--- src/rtl/mem_access_unit.sv ---
// mem_access_unit: multi-cycle load/store unit for a word-only memory bus.
// Sub-word stores are done as read-modify-write; loads are sign/zero extended.
module mem_access_unit #(
  parameter int ADDR_WIDTH = 32
) (
  input  logic                  iClk,
  input  logic                  iRstN,
  input  logic                  iValid,
  input  logic [3:0]            iMemControl,
  input  logic [ADDR_WIDTH-1:0] iAddr,
  input  logic [31:0]           iWriteData,
  output logic                  oReady,
  output logic                  oDone,
  output logic [31:0]           oReadData,
  output logic                  oMisaligned,
  output logic                  oBusReq,
  output logic                  oBusWe,
  output logic [ADDR_WIDTH-1:0] oBusAddr,
  output logic [31:0]           oBusWData,
  input  logic                  iBusAck,
  input  logic [31:0]           iBusRData
);

  localparam logic [3:0] LW  = 4'b0000;
  localparam logic [3:0] LH  = 4'b0001;
  localparam logic [3:0] LB  = 4'b0010;
  localparam logic [3:0] LHU = 4'b0011;
  localparam logic [3:0] LBU = 4'b0100;
  localparam logic [3:0] SW  = 4'b0101;
  localparam logic [3:0] SH  = 4'b0110;
  localparam logic [3:0] SB  = 4'b0111;

  typedef enum logic [1:0] {IDLE, READ, WRITE, DONE} state_t;

  state_t      state, state_next;
  logic [3:0]  code;
  logic [1:0]  lane;
  logic [15:0] store_data;
  logic        accept;
  logic        req_none;
  logic        req_misaligned;
  logic        subword_store;
  logic [7:0]  byte_sel;
  logic [15:0] half_sel;
  logic [31:0] load_result;
  logic [31:0] merged;

  assign oReady        = (state == IDLE);
  assign accept        = iValid && (state == IDLE);
  assign req_none      = iMemControl[3];
  assign subword_store = (code == SH) || (code == SB);

  always_comb begin
    req_misaligned = 1'b0;
    case (iMemControl)
      LW, SW:      req_misaligned = (iAddr[1:0] != 2'b00);
      LH, LHU, SH: req_misaligned = iAddr[0];
      default:     req_misaligned = 1'b0;
    endcase
  end

  always_comb begin
    state_next = state;
    case (state)
      IDLE: begin
        if (accept) begin
          if (req_none || req_misaligned) state_next = DONE;
          else if (iMemControl == SW)     state_next = WRITE;
          else                            state_next = READ;
        end
      end
      READ:    if (iBusAck) state_next = subword_store ? WRITE : DONE;
      WRITE:   if (iBusAck) state_next = DONE;
      DONE:    state_next = IDLE;
      default: state_next = IDLE;
    endcase
  end

  always_comb begin
    byte_sel = 8'h00;
    case (lane)
      2'd0:    byte_sel = iBusRData[7:0];
      2'd1:    byte_sel = iBusRData[15:8];
      2'd2:    byte_sel = iBusRData[23:16];
      default: byte_sel = iBusRData[31:24];
    endcase
    half_sel = lane[1] ? iBusRData[31:16] : iBusRData[15:0];

    load_result = 32'h0;
    case (code)
      LW:      load_result = iBusRData;
      LH:      load_result = {{16{half_sel[15]}}, half_sel};
      LHU:     load_result = {16'h0, half_sel};
      LB:      load_result = {{24{byte_sel[7]}}, byte_sel};
      LBU:     load_result = {24'h0, byte_sel};
      default: load_result = 32'h0;
    endcase

    // Untouched lanes keep the value just read from memory.
    merged = iBusRData;
    if (code == SB) begin
      case (lane)
        2'd0:    merged[7:0]   = store_data[7:0];
        2'd1:    merged[15:8]  = store_data[7:0];
        2'd2:    merged[23:16] = store_data[7:0];
        default: merged[31:24] = store_data[7:0];
      endcase
    end else if (code == SH) begin
      if (lane[1]) merged[31:16] = store_data;
      else         merged[15:0]  = store_data;
    end
  end

  always_ff @(posedge iClk or negedge iRstN) begin
    if (!iRstN) begin
      state       <= IDLE;
      code        <= 4'b1000;
      lane        <= 2'b00;
      store_data  <= 16'h0;
      oDone       <= 1'b0;
      oMisaligned <= 1'b0;
      oBusReq     <= 1'b0;
      oBusWe      <= 1'b0;
      oReadData   <= 32'h0;
      oBusAddr    <= '0;
      oBusWData   <= 32'h0;
    end else begin
      state       <= state_next;
      oDone       <= (state_next == DONE);
      oMisaligned <= accept && !req_none && req_misaligned;
      oBusReq     <= (state_next == READ) || (state_next == WRITE);
      oBusWe      <= (state_next == WRITE);
      if (accept) begin
        code       <= iMemControl;
        lane       <= iAddr[1:0];
        store_data <= iWriteData[15:0];
        oBusAddr   <= {iAddr[ADDR_WIDTH-1:2], 2'b00};
        oBusWData  <= iWriteData;
        oReadData  <= 32'h0;
      end
      if ((state == READ) && iBusAck) begin
        if (subword_store) oBusWData <= merged;
        else               oReadData <= load_result;
      end
    end
  end

endmodule

--- config.mk ---
export PLATFORM = asap7
export DESIGN_NAME = mem_access_unit
export DESIGN_NICKNAME = d
export VERILOG_FILES = /design/src/rtl/mem_access_unit.sv
export SDC_FILE = /design/constraint.sdc
export NUM_CORES = 1
export LEC_CHECK = 0
export BUFFER_PORTS_ARGS = -buffer_cell BUFx2_ASAP7_75t_R
export CAP_MARGIN = 15
export CORE_MARGIN = 1
export CORE_UTILIZATION = 59
export CORNER = BC
export CTS_BUF_LIST = BUFx16f_ASAP7_75t_R
export CTS_CLUSTER_SIZE = 16
export DETAILED_ROUTE_END_ITERATION = 12
export PLACE_DENSITY_LB_ADDON = 0.25
export SLEW_MARGIN = 15
export SYNTH_ARGS = -nofsm -noshare
export SYNTH_HDL_FRONTEND = slang
export SYNTH_SLANG_ARGS = --single-unit
--- constraint.sdc ---
# times in ps, capacitances in fF
create_clock -name iClk -period 520 [get_ports iClk]
set_input_delay 52 -clock iClk [delete_from_list [all_inputs] [get_ports iClk]]
set_output_delay 52 -clock iClk [all_outputs]
set_load 0.5 [all_outputs]
--- asap7_excerpts/config.mk ---
# From asap7/config.mk (excerpt)
# A value set with ?= is a default, which the design's own settings replace.
export DONT_USE_CELLS          = *x1p*_ASAP7* *xp*_ASAP7*
export DONT_USE_CELLS          += SDF* ICG*
export PLACE_DENSITY ?= 0.60
export MIN_ROUTING_LAYER       ?= M2
export MIN_CLK_ROUTING_LAYER   ?= M4
export MAX_ROUTING_LAYER       ?= M7
--- asap7_excerpts/tech.lef ---
# From asap7/lef/asap7_tech_1x_201209.lef (excerpt)
LAYER M2
  TYPE ROUTING ;
  DIRECTION HORIZONTAL ;
  WIDTH 0.018 ;
  PITCH 0.045 0.036 ;
END M2
LAYER M3
  TYPE ROUTING ;
  DIRECTION VERTICAL ;
  PITCH 0.036 ;
  WIDTH 0.018 ;
END M3
LAYER M4
  TYPE ROUTING ;
  DIRECTION HORIZONTAL ;
  PITCH 0.048 ;
  WIDTH 0.024 ;
END M4
LAYER M5
  TYPE ROUTING ;
  DIRECTION VERTICAL ;
  PITCH 0.048 ;
  WIDTH 0.024 ;
END M5
LAYER M6
  TYPE ROUTING ;
  DIRECTION HORIZONTAL ;
  PITCH 0.064 ;
  WIDTH 0.032 ;
END M6
LAYER M7
  TYPE ROUTING ;
  DIRECTION VERTICAL ;
  PITCH 0.064 ;
  WIDTH 0.032 ;
  TYPE ROUTING ;
  DIRECTION VERTICAL ;
END M7
# From asap7/lef/asap7sc7p5t_28_R_1x_220121a.lef (excerpt)
SITE asap7sc7p5t
  CLASS CORE ;
  SIZE 0.054 BY 0.270 ;
END asap7sc7p5t
--- asap7_excerpts/setRC.tcl ---
# From asap7/setRC.tcl (excerpt)
# kohm/um and fF/um, for estimates until the routed wires are extracted.
set_layer_rc -layer M2 -resistance 4.62311E-02 -capacitance 1.84542E-01
set_layer_rc -layer M3 -resistance 3.63251E-02 -capacitance 1.53955E-01
set_layer_rc -layer M4 -resistance 2.03083E-02 -capacitance 1.89434E-01
set_layer_rc -layer M5 -resistance 1.93005E-02 -capacitance 1.71593E-01
set_layer_rc -layer M6 -resistance 1.18619E-02 -capacitance 1.76146E-01
set_layer_rc -layer M7 -resistance 1.25311E-02 -capacitance 1.47030E-01
set_wire_rc -signal -resistance 3.23151E-02 -capacitance 1.73323E-01
set_wire_rc -clock -resistance 5.13971E-02 -capacitance 1.44549E-01
--- asap7_excerpts/cells.lib ---
/* An excerpt, not the whole library; the values are those that the flow read. It holds, for a
   selection of cell families, the type with the most total area after synthesis of run 1. It also
   covers part of the worst setup path after synthesis of run 1. Some of that path's arcs have their
   delay table, in full. Units and nominal conditions, the same in each file, are given once.
   Everything else is left out. */
/* asap7/lib/NLDM/asap7sc7p5t_AO_RVT_FF_nldm_211120.lib.gz */
library (asap7sc7p5t_AO_RVT_FF_nldm_211120) {
  delay_model : table_lookup;
  capacitive_load_unit (1,ff);
  leakage_power_unit : "1pW";
  time_unit : "1ps";
  voltage_unit : "1V";
  nom_temperature : 0;
  nom_voltage : 0.77;
  operating_conditions (PVT_0P77V_0C) {
    process : 1;
    temperature : 0;
    voltage : 0.77;
  }
  cell (AO21x1_ASAP7_75t_R) {
    area : 0.08748;
    leakage_power () {
      value : 82.0151;
    }
    pin (Y) {
      direction : output;
      function : "(A1 * A2) + (B)";
    }
    pin (A1) {
      direction : input;
      capacitance : 0.620008;
      rise_capacitance : 0.620008;
      fall_capacitance : 0.611597;
    }
    pin (A2) {
      direction : input;
      capacitance : 0.634173;
      rise_capacitance : 0.634173;
      fall_capacitance : 0.634001;
    }
    pin (B) {
      direction : input;
      capacitance : 0.634463;
      rise_capacitance : 0.626818;
      fall_capacitance : 0.634463;
    }
  }
}
/* asap7/lib/NLDM/asap7sc7p5t_INVBUF_RVT_FF_nldm_220122.lib.gz */
library (asap7sc7p5t_INVBUF_RVT_FF_nldm_211120) {
  lu_table_template (delay_template_7x7_x1) {
    variable_1 : input_net_transition;
    variable_2 : total_output_net_capacitance;
  }
  cell (BUFx3_ASAP7_75t_R) {
    area : 0.08748;
    pin (Y) {
      direction : output;
      function : "A";
      timing () {
        related_pin : "A";
        timing_sense : positive_unate;
        timing_type : combinational;
        cell_fall (delay_template_7x7_x1) {
          index_1 ("5, 10, 20, 40, 80, 160, 320");
          index_2 ("1.44, 2.88, 5.76, 11.52, 23.04, 46.08, 92.16");
          values ( \
            "12.1753, 13.7857, 16.5021, 21.2998, 30.376, 48.2728, 83.9723", \
            "13.7892, 15.4008, 18.1104, 22.91, 31.9999, 49.9048, 85.5989", \
            "16.8735, 18.4813, 21.196, 26.0084, 35.091, 52.977, 88.6855", \
            "21.4569, 23.1935, 26.0286, 30.9357, 40.0614, 57.9568, 93.6266", \
            "27.9178, 29.7985, 32.795, 37.8172, 47.0131, 64.9496, 100.498", \
            "36.7644, 38.8452, 42.1467, 47.4446, 56.6964, 74.5096, 110.114", \
            "49.6091, 51.953, 55.6697, 61.3955, 71.0156, 88.8578, 124.479" \
          );
        }
      }
    }
    pin (A) {
      direction : input;
      capacitance : 0.693513;
      rise_capacitance : 0.693366;
      fall_capacitance : 0.693513;
    }
  }
  cell (INVx1_ASAP7_75t_R) {
    area : 0.04374;
    leakage_power () {
      value : 32.6162;
    }
    pin (Y) {
      direction : output;
      function : "!A";
    }
    pin (A) {
      direction : input;
      capacitance : 0.683716;
      rise_capacitance : 0.683678;
      fall_capacitance : 0.683716;
    }
  }
}
/* asap7/lib/NLDM/asap7sc7p5t_OA_RVT_FF_nldm_211120.lib.gz */
library (asap7sc7p5t_OA_RVT_FF_nldm_211120) {
  lu_table_template (delay_template_7x7_x1) {
    variable_1 : input_net_transition;
    variable_2 : total_output_net_capacitance;
  }
  cell (OA211x2_ASAP7_75t_R) {
    area : 0.11664;
    leakage_power () {
      value : 109.87;
    }
    pin (Y) {
      direction : output;
      function : "(A1 * B * C) + (A2 * B * C)";
      timing () {
        related_pin : "A1";
        timing_sense : positive_unate;
        timing_type : combinational;
        cell_fall (delay_template_7x7_x1) {
          index_1 ("5, 10, 20, 40, 80, 160, 320");
          index_2 ("1.44, 2.88, 5.76, 11.52, 23.04, 46.08, 92.16");
          values ( \
            "22.3442, 25.1284, 29.6738, 37.3822, 51.3795, 78.402, 132.084", \
            "23.382, 26.1797, 30.7215, 38.4405, 52.4282, 79.4527, 133.122", \
            "25.5373, 28.3181, 32.8476, 40.5566, 54.5544, 81.5686, 135.231", \
            "29.6306, 32.4652, 37.0322, 44.7566, 58.7274, 85.7134, 139.375", \
            "35.9326, 38.8888, 43.6299, 51.5342, 65.6721, 92.6947, 146.304", \
            "45.5305, 48.688, 53.6975, 61.8847, 76.2066, 103.418, 157.27", \
            "60.4809, 63.9684, 69.401, 77.8479, 92.7163, 119.754, 173.453" \
          );
        }
      }
    }
    pin (A1) {
      direction : input;
      capacitance : 0.541166;
      rise_capacitance : 0.536639;
      fall_capacitance : 0.541166;
    }
    pin (A2) {
      direction : input;
      capacitance : 0.570419;
      rise_capacitance : 0.570067;
      fall_capacitance : 0.570419;
    }
    pin (B) {
      direction : input;
      capacitance : 0.437017;
      rise_capacitance : 0.437017;
      fall_capacitance : 0.430291;
    }
    pin (C) {
      direction : input;
      capacitance : 0.447261;
      rise_capacitance : 0.447261;
      fall_capacitance : 0.439142;
    }
  }
}
/* asap7/lib/NLDM/asap7sc7p5t_SIMPLE_RVT_FF_nldm_211120.lib.gz */
library (asap7sc7p5t_SIMPLE_RVT_FF_nldm_250407) {
  cell (AND2x2_ASAP7_75t_R) {
    area : 0.08748;
    cell_leakage_power : 91.3895;
    leakage_power () {
      value : 91.3895;
    }
    pin (Y) {
      direction : output;
      function : "(A * B)";
    }
    pin (A) {
      direction : input;
      capacitance : 0.565527;
      rise_capacitance : 0.565527;
      fall_capacitance : 0.554236;
    }
    pin (B) {
      direction : input;
      capacitance : 0.577011;
      rise_capacitance : 0.576139;
      fall_capacitance : 0.577011;
    }
  }
}
/* asap7/lib/NLDM/asap7sc7p5t_SEQ_RVT_FF_nldm_220123.lib */
library (asap7sc7p5t_SEQ_RVT_FF_nldm_220123) {
  cell (DFFASRHQNx1_ASAP7_75t_R) {
    area : 0.37908;
    leakage_power () {
      value : 190.671;
    }
    pin (QN) {
      direction : output;
      function : "IQN";
    }
    pin (CLK) {
      direction : input;
      capacitance : 0.503152;
      rise_capacitance : 0.503152;
      fall_capacitance : 0.502958;
    }
    pin (D) {
      direction : input;
      capacitance : 0.623429;
      rise_capacitance : 0.623429;
      fall_capacitance : 0.620511;
    }
    pin (RESETN) {
      direction : input;
      capacitance : 0.802909;
      rise_capacitance : 0.802909;
      fall_capacitance : 0.800303;
    }
    pin (SETN) {
      direction : input;
      capacitance : 1.16446;
      rise_capacitance : 1.16211;
      fall_capacitance : 1.16446;
    }
    ff (IQN,IQNN) {
      clear : "!SETN";
      clocked_on : "CLK";
      next_state : "!D";
      preset : "!RESETN";
    }
  }
}
; The excerpt's cells in the synthesized netlist of run 1
[synth_cells_by_type]
columns = cell_type, count, total_area_um2
row1 = DFFASRHQNx1, 122, 46.248
row2 = AO21x1, 134, 11.722
row3 = INVx1, 126, 5.511
row4 = AND2x2, 57, 4.986
row5 = OA211x2, 42, 4.899
row6 = BUFx3, 10, 0.875
row7 = types not in the excerpt (29), 288, 30.035
row8 = total, 779, 104.276

; Cell delays on the worst setup path before layout of run 1
; No wires, ideal clock.
[synth_path_start]
path_kind = reg2reg
launch_clock_arrival_ps = 0.0
[synth_path_arcs]
columns = cell_type, arc, edges, input_slew_ps, fanout, load_cap_fF, arc_delay_ps
row1 = DFFASRHQNx1, CLK->QN, rise->fall, 0.0, 5, 4.01, 49.0
row2 = BUFx3, A->Y, fall->fall, 32.2, 10, 6.71, 24.9
row3 = OA211x2, A1->Y, fall->fall, 15.0, 1, 1.10, 23.8
row4 = NOR2x1, B->Y, fall->rise, 10.5, 2, 1.59, 10.0
row5 = AND5x2, E->Y, rise->rise, 13.5, 6, 3.49, 33.6
row6 = BUFx3, A->Y, rise->rise, 18.7, 10, 5.85, 20.1
row7 = AO221x1, C->Y, rise->rise, 15.0, 1, 0.44, 15.6
row8 = AO22x1, B1->Y, rise->rise, 8.2, 1, 0.62, 15.3
[synth_path_end]
arrival_time_ps = 192.3
required_time_ps = 505.2
setup_slack_ps = 312.8

==> results.toml, run 1 <==
[placed_design]
dp_cells = 1143
pre_cts_ws_ps = 195.1
gp_congestion = 0.6196
post-dp-hpwl_um = 1866
placed_area_um2 = 122.3
port_buffers = 202

[floorplanning]
fp.dieW_um = 15.29
ios = 205
die_h_um = 15.29
num_rows = 48
start_util_pct = 60.82
core-area_um2 = 171.5
dieArea_um2 = 233.9

[cts]
cts_tree = "done"
cts_buffers = 17
cts.sinks = 122
postCtsSetupBuffers = 0
cts_buffer_depth = 2
hold_buffers = 0
clk_latency_ps = 53
clockRootBuffer = "BUFx16f"
htreeDepth = 4
clk_pin_slew_worst_paths_ps = 9
cts_resized = 0

[run_status]
outcome = "finished, final reports clean"

[worst_setup_path]
crit_path_max_incr_delay_ps = 113
reg2reg_depth = 5
slowest_stage = "NAND2x1"
worstPathArrival_ps = 382
critPathLaunchType = "flip-flop"
path_cells = "INVx1, AND3x1, NAND2x1, NOR2x1, AO221x1"
cp_max_fo = 35
cp_num_buf_inv = 1
rr_endpoint = "oBusWData[5]"
reg2reg_setup_slack_ps = 181
cp_data_required_time_ps = 563
cp-end-kind = "flip-flop"
path_delay_family = "simple AND/OR/NAND/NOR gates"
worstSetupPathType = "flip-flop to flip-flop"
r2r-start = "state[0]"

[sta]
finalSetupViolations = 0
fmax_mhz = 2952
skew_ps = 11.41
fin_crit_ps = 338.7
hold-worst-slack_ps = 11.70
slew_violations = 0
worst_slack_ps = 181.3
fin_tns_setup_ps = 0
hold_violations = 0
max_slew.worst_pin.slew_ps = 203.3
grt_setup_unrepaired = "false"
min_period_over_period_pct = 65.14
maxSlewHeadroom_pct = 36.45

[synthesis]
yosysSeqAreaShare_pct = 44.35
ys_warn_count = 1
yosys.area.top_type = "DFFASRHQNx1"
synth.area.top_cells = "DFFASRHQNx1 (44%), AO21x1 (11%), INVx1 (5.3%)"
netlist_instances = 779
avgSynthCellArea_um2 = 0.1339
synth_ff_type = "DFFASRHQNx1"
synth_area_um2 = 104.3
ys_async_sr_fraction_pct = 100.0
synth_top_area_share_pct = 44.35
ys_ff_latch = 122
synth_cell_type_count = 35

[finish]
num-nets-final = 1170
layout-drive-gt1-share_pct = 35.44
stdcell_area_um2 = 128.7
n_antenna_cell = 0
final_cells = 1174
synthToLayoutAreaGrowth_pct = 23.39

[power_and_ir_drop]
p_per_area_nw_per_um2 = 15940
irDropWorstVdd_mv = 4.343
power_leakage_nw = 63.86

[detailed_routing]
routedWlPerCell_um = 2.154
postRouteAntennaNets = 0
drt_iter0_drc = 324
drc = 0
drtPass1Iterations = 4
vias_per_cell = 7.150
routed_wl_um = 2529
vias = 8394

[global_routing]
grt_pass1_vias = 7665
grt_pass1_wl_um = 3933
grt.overflow.total = 0
grt_use_m4_pct = 4.447
use_m3_pct = 26.11
gr-usage-m2_pct = 30.59
grt_start_max_net_pins = 66
busiest_layer = "M2"
grt_use_total_pct = 13.43

[min_path]
hold_path_class = "input pin to asynchronous set/reset pin"

[flow_run]
cap_violations = 0
## how the worst max path moves through the flow
stage                  start             to  slack (ps)  cells after the start
floorplan            lane[0]  oReadData[12]         313                      7
global placement     iBusAck   oBusWData[5]         198                      5
detailed placement  state[0]   oBusWData[6]         195                      5
CTS                 state[0]   oBusWData[6]         190                      5
global route        state[0]   oBusWData[4]         169                      5
finish              state[0]   oBusWData[5]         181                      5
## cell type report
cell class | instances | area, um2
clock buffer | 17 | 5.453
clock inverter | 14 | 0.8748
fill | 934 | 42.79
inverter | 126 | 5.511
multi-input combinational | 469 | 47.04
sequential | 122 | 46.25
tap | 96 | 2.799
tie | 124 | 5.424
timing repair buffer | 206 | 15.32
## per-layer routing
layer	vias up	wire length (um)
M4	158	379
M2	4424	761
M1	3049	-
M6	0	1
M7	-	0
M3	761	1233
M5	2	152
## worst register-to-register path, stage delays in order (launching register included)
cell and delay, ps:
DFFASRHQNx1 58, INVx1 10, AND3x1 66, NAND2x1 117, NOR2x1 54, AO221x1 29
## where the power goes
| part | total (mW) | internal [mW] | switching (mW) | leakage, nW |
|---|---|---|---|---|
| Combinational | 0.900 | 0.476 | 0.424 | 44.1 |
| Sequential | 0.672 | 0.545 | 0.127 | 13.7 |
| Clock | 0.479 | 0.309 | 0.170 | 6.07 |
| Total | 2.05 | 1.33 | 0.721 | 63.9 |
## metrics by stage
stage / power, mW / utilization, %
after floorplan: 1.375 / -
after CTS: 2.048 / 75.04
after detailed placement: 1.570 / 71.35
final: 2.051 / 75.04
after global placement: 1.558 / 71.17
after global routing: 2.117 / 75.04
## sequential cells by signal (all words and copies together), names as in the netlist
signal and count:
code 4, state 2, oMisaligned 1, oBusWData 32
oDone 1, oBusReq 1, oBusAddr 30, oReadData 32
lane 2, store_data 16, oBusWe 1
## cell usage after synthesis (all sizes together) (2+ instances only)
cell / count
AND2: 58
AND3: 15
AND4: 3
AO21: 144
AO22: 15
AO221: 22
AOI21: 10
BUF: 60
DFFASRHQN: 122
INV: 126
NAND2: 44
NOR2: 29
OA21: 19
OA211: 42
OAI21: 40
OR2: 10
OR3: 9
OR4: 2
## layout by cell type, fill, tap and decap left out, types with 2 or more instances in the layout
cell type,n
OAI21x1,40
AO21x1,134
INVx1,128
AND2x2,57
AO221x1,22
TIELOx1,2
OR4x1,2
NOR2x1,29
NAND2x1,44
OR2x2,9
AND3x1,13
OR3x1,7
OA21x2,19
BUFx16f,18
BUFx2,201
OA211x2,42
AND3x2,2
INVx3,2
AO21x2,10
BUFx3,4
TIEHIx1,122
AND4x1,3
INVx2,8
AOI21x1,10
DFFASRHQNx1,122
INVx4,2
OR3x2,2
AO22x1,15
## cell families after synthesis
group | share of synthesized area [%]
buffers and inverters | 10.47
other | 0.08389
flip-flops | 44.35
AND/OR/NAND/NOR | 14.95
XOR/XNOR | 0.3076
AO/OA/AOI/OAI | 29.84
(Power assumes the default switching activity.)
==> run 2, diff against run 1 <==
- CORE_UTILIZATION: 59 -> 50
- clock period: 520 -> 280 ps (I/O delays scaled with it)
==> results.toml, run 2 (synthesized netlist as in run 1, its figures left out) <==
[cts]
cts.sinks = 122
cts_tree = "done"
cts_resized = 0
clockRootBuffer = "BUFx16f"
clk_latency_ps = 49
htreeDepth = 4
postCtsSetupBuffers = 0
clk_pin_slew_worst_paths_ps = 9
cts_buffer_depth = 2
cts_buffers = 17

[detailed_routing]
routedWlPerCell_um = 2.124
wl_m4_um = 359
postRouteAntennaNets = 0
routed_wl_um = 2593
vias_per_cell = 6.919
dr_wl_m3_um = 1264
drtPass1Iterations = 4
vias = 8448
route.layer.m2.wl_um = 844
drt_iter0_drc = 278
drc = 0

[worst_setup_path]
crit_path_max_incr_delay_ps = 61
worstSetupPathType = "flip-flop to flip-flop"
cp-end-kind = "flip-flop"
cp_num_buf_inv = 0
reg2reg_depth = 5
reg2reg_setup_slack_ps = 29
critPathLaunchType = "flip-flop"
path_cells = "OR2x6, OR3x2, OA211x2, AO21x1, AOI21x1"
r2r-start = "code[1]"
path_delay_family = "simple AND/OR/NAND/NOR gates"
cp_max_fo = 28
rr_endpoint = "oBusWData[9]"
slowest_stage = "DFFASRHQNx1"
cp_data_required_time_ps = 308
worstPathArrival_ps = 279

[finish]
n_antenna_cell = 0
reg_top3 = "oBusWData: 32 flops, oReadData: 32 flops, oBusAddr: 30 flops"
num-nets-final = 1206
synthToLayoutAreaGrowth_pct = 26.45
multiInputGateArea_um2 = 47.04
layout-drive-gt1-share_pct = 37.58
final_cell_mix = "BUFx2 (226), AO21x1 (134), INVx1 (128)"
register_area_um2 = 46.25
final_common_cell = "BUFx2"
fillers = 1118

[placed_design]
post-dp-hpwl_um = 1927
gp_congestion = 0.5845
pre_cts_ws_ps = 38.98
port_buffers = 202

[flow_run]
cap_violations = 0

[power_and_ir_drop]
power_leakage_nw = 66.02
p_total_mw = 3.844
p_per_area_nw_per_um2 = 29150
irDropWorstVdd_mv = 8.746

[sta]
fin_crit_ps = 251.2
skew_ps = 7.745
hold_violations = 0
fin_tns_setup_ps = 0
fmax_mhz = 3981
min_period_over_period_pct = 89.71
maxSlewHeadroom_pct = 54.07
worst_slack_ps = 28.81
max_slew.worst_pin.slew_ps = 147.0
slew_violations = 0
finalSetupViolations = 0
grt_setup_unrepaired = "false"

[floorplanning]
die_h_um = 16.44
start_util_pct = 50.73
dieArea_um2 = 270.3
core-area_um2 = 205.5
fp.dieW_um = 16.44
ios = 205
num_rows = 53

[global_routing]
grt.overflow.total = 0
grt_pass1_vias = 7689
grt_pass1_wl_um = 3994
grt_start_max_net_pins = 55
grt_use_total_pct = 11.73

[min_path]
hold_path_class = "input pin to asynchronous set/reset pin"

[run_status]
outcome = "finished, final reports clean"
-- run 2: what timing repair did --
| action | CTS | global route |
|---|---|---|
| endpoints found under the setup margin | 0 | 0 |
| endpoints found under the hold margin | 23 | 5 |
| hold buffers | 20 | 5 |
-- run 2: metal layers --
layer / track usage, % / part of all wire (%)
M2: 26.44 / 33
M3: 23.40 / 49
M4: 4.400 / 14
M5: 3.525 / 4.8
M6: 0 / 0
M7: 0 / 0
-- run 2: stage by stage --
step | area (um2) | utilization [%] | instances | hold slack, ps
finish | 131.9 | 64.15 | 1221 | 2.706
global route | 131.9 | 64.15 | 1221 | 1.615
CTS | 131.5 | 63.97 | 1216 | 0.07932
detailed placement | 123.5 | 60.10 | 1164 | 38.68
global placement | 123.5 | 60.10 | 1164 | 39.73
floorplan | 109.6 | - | 901 | 2.208
-- run 2: worst max path at each step --
stage / from / endpoint / slack, ps / depth (start not counted)
CTS: code[1] / oBusWData[9] / 32 / 5
global placement: code[1] / oBusWData[9] / 40 / 5
finish: code[1] / oBusWData[9] / 29 / 5
global route: code[1] / oBusWData[9] / 22 / 5
floorplan: lane[0] / oReadData[12] / 73 / 7
detailed placement: code[1] / oBusWData[9] / 39 / 5
-- run 2: area by class of cell --
type                    count  area share [%]
clock buffers              17           4.135
clock inverters            15          0.7961
inverters                 126           4.180
multi-input cells         469           35.67
flip-flops and latches    122           35.07
well taps                 106           2.344
tie cells                 124           4.113
repair buffers            242           13.69
-- run 2: where the power goes --
part	switching, mW	internal (mW)
clock	0.334	0.577
combinational	0.815	0.896
sequential	0.210	1.01
-- run 2: worst register-to-register path: stages, from the launching register on --
cell         delay, ps
DFFASRHQNx1         61
OR2x6               30
OR3x2               53
OA211x2             61
AO21x1              18
AOI21x1              9
==> run 3, diff against run 2 <==
- ABC_AREA: default -> 1
- CORE_UTILIZATION: 50 -> 51
==> results.toml, run 3 <==
[cts]
clk_pin_slew_worst_paths_ps = 10
htreeDepth = 4
cts_buffer_depth = 2
postCtsSetupBuffers = 0
cts.sinks = 122
cts_buffers = 17
cts_tree = "done"
clk_latency_ps = 49
hold_buffers = 59
cts_resized = 0
clockRootBuffer = "BUFx16f"

[power_and_ir_drop]
p_sw_share_pct = 42.19
p_per_area_nw_per_um2 = 30220
switchingPower_mw = 1.993
power.share.clock_pct = 20.4
pwr-share-comb_pct = 50.9
irDropWorstVdd_mv = 10.19
seq_power_share_pct = 28.6
intPower_mw = 2.731
power_leakage_nw = 78.40

[synthesis]
ys_ff_latch = 122
netlist_instances = 955
synthAdderAreaFrac_pct = 0
synth_ff_type = "DFFASRHQNx1"
yosysMostFrequentCell = "INVx1"
synth.area.top_cells = "DFFASRHQNx1 (37%), OAI21x1 (10%), NAND2x1 (9.3%)"
yosys-top-cells-count = "INVx1 (138), NAND2x1 (133), DFFASRHQNx1 (122)"
avgSynthCellArea_um2 = 0.1304
synth_area_um2 = 124.5
synth_xor_area_share_pct = 0
ys_warn_count = 1
synth_comb_area_leader = "compound AO/OA/AOI/OAI gates"
ys_async_sr_fraction_pct = 100.0
synthSimpleGateAreaFrac_pct = 23.94
yosysSeqAreaShare_pct = 37.15
synth-compound-area-share_pct = 28.31
synth_top_area_share_pct = 37.15
synth_cell_type_count = 32
yosys.area.top_type = "DFFASRHQNx1"

[floorplanning]
die_h_um = 17.62
ios = 205
start_util_pct = 52.02
dieArea_um2 = 310.6
num_rows = 57
fp.dieW_um = 17.62
core-area_um2 = 239.3

[sta]
fin_crit_ps = 246.0
grt_setup_unrepaired = "false"
finalSetupViolations = 0
fin_tns_setup_ps = 0
hold-worst-slack_ps = -0.1921
skew_ps = 6.928
fmax_mhz = 4065
maxSlewHeadroom_pct = 45.58
slew_violations = 0
min_period_over_period_pct = 87.85
max_slew.worst_pin.slew_ps = 174.1
hold_violations = 1

[placed_design]
post-dp-hpwl_um = 2225
gp_congestion = 0.5650
port_buffers = 202
placed_area_um2 = 144.5

[detailed_routing]
drtPass1Iterations = 3
drc = 0
vias = 9864
routedWlPerCell_um = 2.105
drt_iter0_drc = 252
routed_wl_um = 3044
vias_per_cell = 6.822
postRouteAntennaNets = 0

[finish]
layout-drive-gt1-share_pct = 32.21
fillers = 1343
n_antenna_cell = 0
reg_top3 = "oBusWData: 32 flops, oReadData: 32 flops, oBusAddr: 30 flops"
stdcell_area_um2 = 156.3
final_cell_mix = "BUFx2 (261), INVx1 (138), NAND2x1 (133)"
final_common_cell = "BUFx2"
synthToLayoutAreaGrowth_pct = 25.58
num-nets-final = 1423

[global_routing]
grt_pass1_wl_um = 4697
grt_start_max_net_pins = 62
grt_use_total_pct = 12.10
grt_pass1_vias = 8954
grt.overflow.total = 0
grt_use_m4_pct = 4.001
gr-usage-m2_pct = 27.95
use_m3_pct = 24.27
busiest_layer = "M2"

[worst_setup_path]
crit_end = "oBusWData[26]"
rr_endpoint = "oBusWData[26]"
cp_data_required_time_ps = 309
worstPathArrival_ps = 275
cp_max_fo = 28
worstSetupPathType = "flip-flop to flip-flop"
cp-end-kind = "flip-flop"
reg2reg_setup_slack_ps = 34
critPathLaunchType = "flip-flop"
reg2reg_depth = 6
crit_start = "lane[1]"
r2r-start = "lane[1]"

[run_status]
violations = "negative hold slack"
outcome = "complete, but fails checks"

[min_path]
hold_path_class = "input pin to asynchronous set/reset pin"

[flow_run]
cap_violations = 0
run 3: cell count changes in the layout (fill, tap and decap cells not counted), moves of 10 or more:
cell      change
NAND2x1      +89
OAI21x1      +69
NOR2x1       +62
OA211x2      -42
BUFx2        +35
AO21x1       -29
AOI211x1     +28
AND2x2       -23
AO221x1      -22
OA21x2       +21
AOI21x1      +13
AO21x2       -10
AO22x1       -10
INVx1        +10
run 3: critical path: stages, from the launching register on:
cell and delay (ps):
DFFASRHQNx1 66, INVx3 10, BUFx3 29, NAND2x1 23, BUFx3 40, AOI211x1 30
OAI21x1 12
run 3: layout make-up:
type / count / area, um2 / area share (%)
Multi-Input combinational cell: 618 / 65.16 / 41.68
Tie cell: 124 / 5.424 / 3.469
Sequential cell: 122 / 46.25 / 29.58
Clock buffer: 17 / 5.453 / 3.488
Timing Repair Buffer: 287 / 21.94 / 14.04
Inverter: 149 / 6.765 / 4.327
Tap cell: 114 / 3.324 / 2.126
Clock inverter: 15 / 2.027 / 1.296
run 3: cell families (layout without fill, tap and decap cells):
kind of cell           Yosys count  count (layout)
AO/OA/AOI/OAI                  317             317
AND/OR/NAND/NOR                301             301
buffers and inverters          213             468
flip-flops                     122             122
other                            2             124
run 3: through the flow:
step / utilization [%] / std cells / hold WS (ps) / setup WS [ps] / power (mW)
after floorplan: - / 1077 / 2.208 / 88.36 / 3.268
after global placement: 60.37 / 1354 / 42.67 / 49.62 / 3.718
after detailed placement: 60.37 / 1354 / 42.89 / 47.44 / 3.737
after CTS: 65.29 / 1445 / 0.03994 / 37.69 / 4.722
after global routing: 65.32 / 1446 / 0.1438 / 22.59 / 4.890
final: 65.32 / 1446 / -0.1921 / 34.02 / 4.725
run 3: worst min path at each step:
stage               cells after the start          start  slack, ps            end
floorplan                               0          iRstN          2        code[3]
global placement                        2      iAddr[23]         43   oBusAddr[23]
detailed placement                      2      iAddr[25]         43   oBusAddr[25]
CTS                                     3  iWriteData[7]       0.04  store_data[7]
global route                            3   iBusRData[1]        0.1   oBusWData[1]
finish                                  1          iRstN       -0.2   oBusWData[4]
run 3: power groups by stage:
stage	Sequential [mW]	Combinational (mW)	Clock [mW]
after floorplan	1.27	2.00	0
after global placement	1.36	2.36	0
after detailed placement	1.36	2.38	0
after CTS	1.35	2.40	0.968
after global routing	1.37	2.53	0.996
final	1.35	2.41	0.964
run 3: layer usage:
| metal | vias up | wire [um] |
|---|---|---|
| M1 | 3642 | - |
| M4 | 115 | 386 |
| M5 | 0 | 109 |
| M7 | - | 0 |
| M2 | 5375 | 1055 |
| M6 | 0 | 0 |
| M3 | 732 | 1492 |
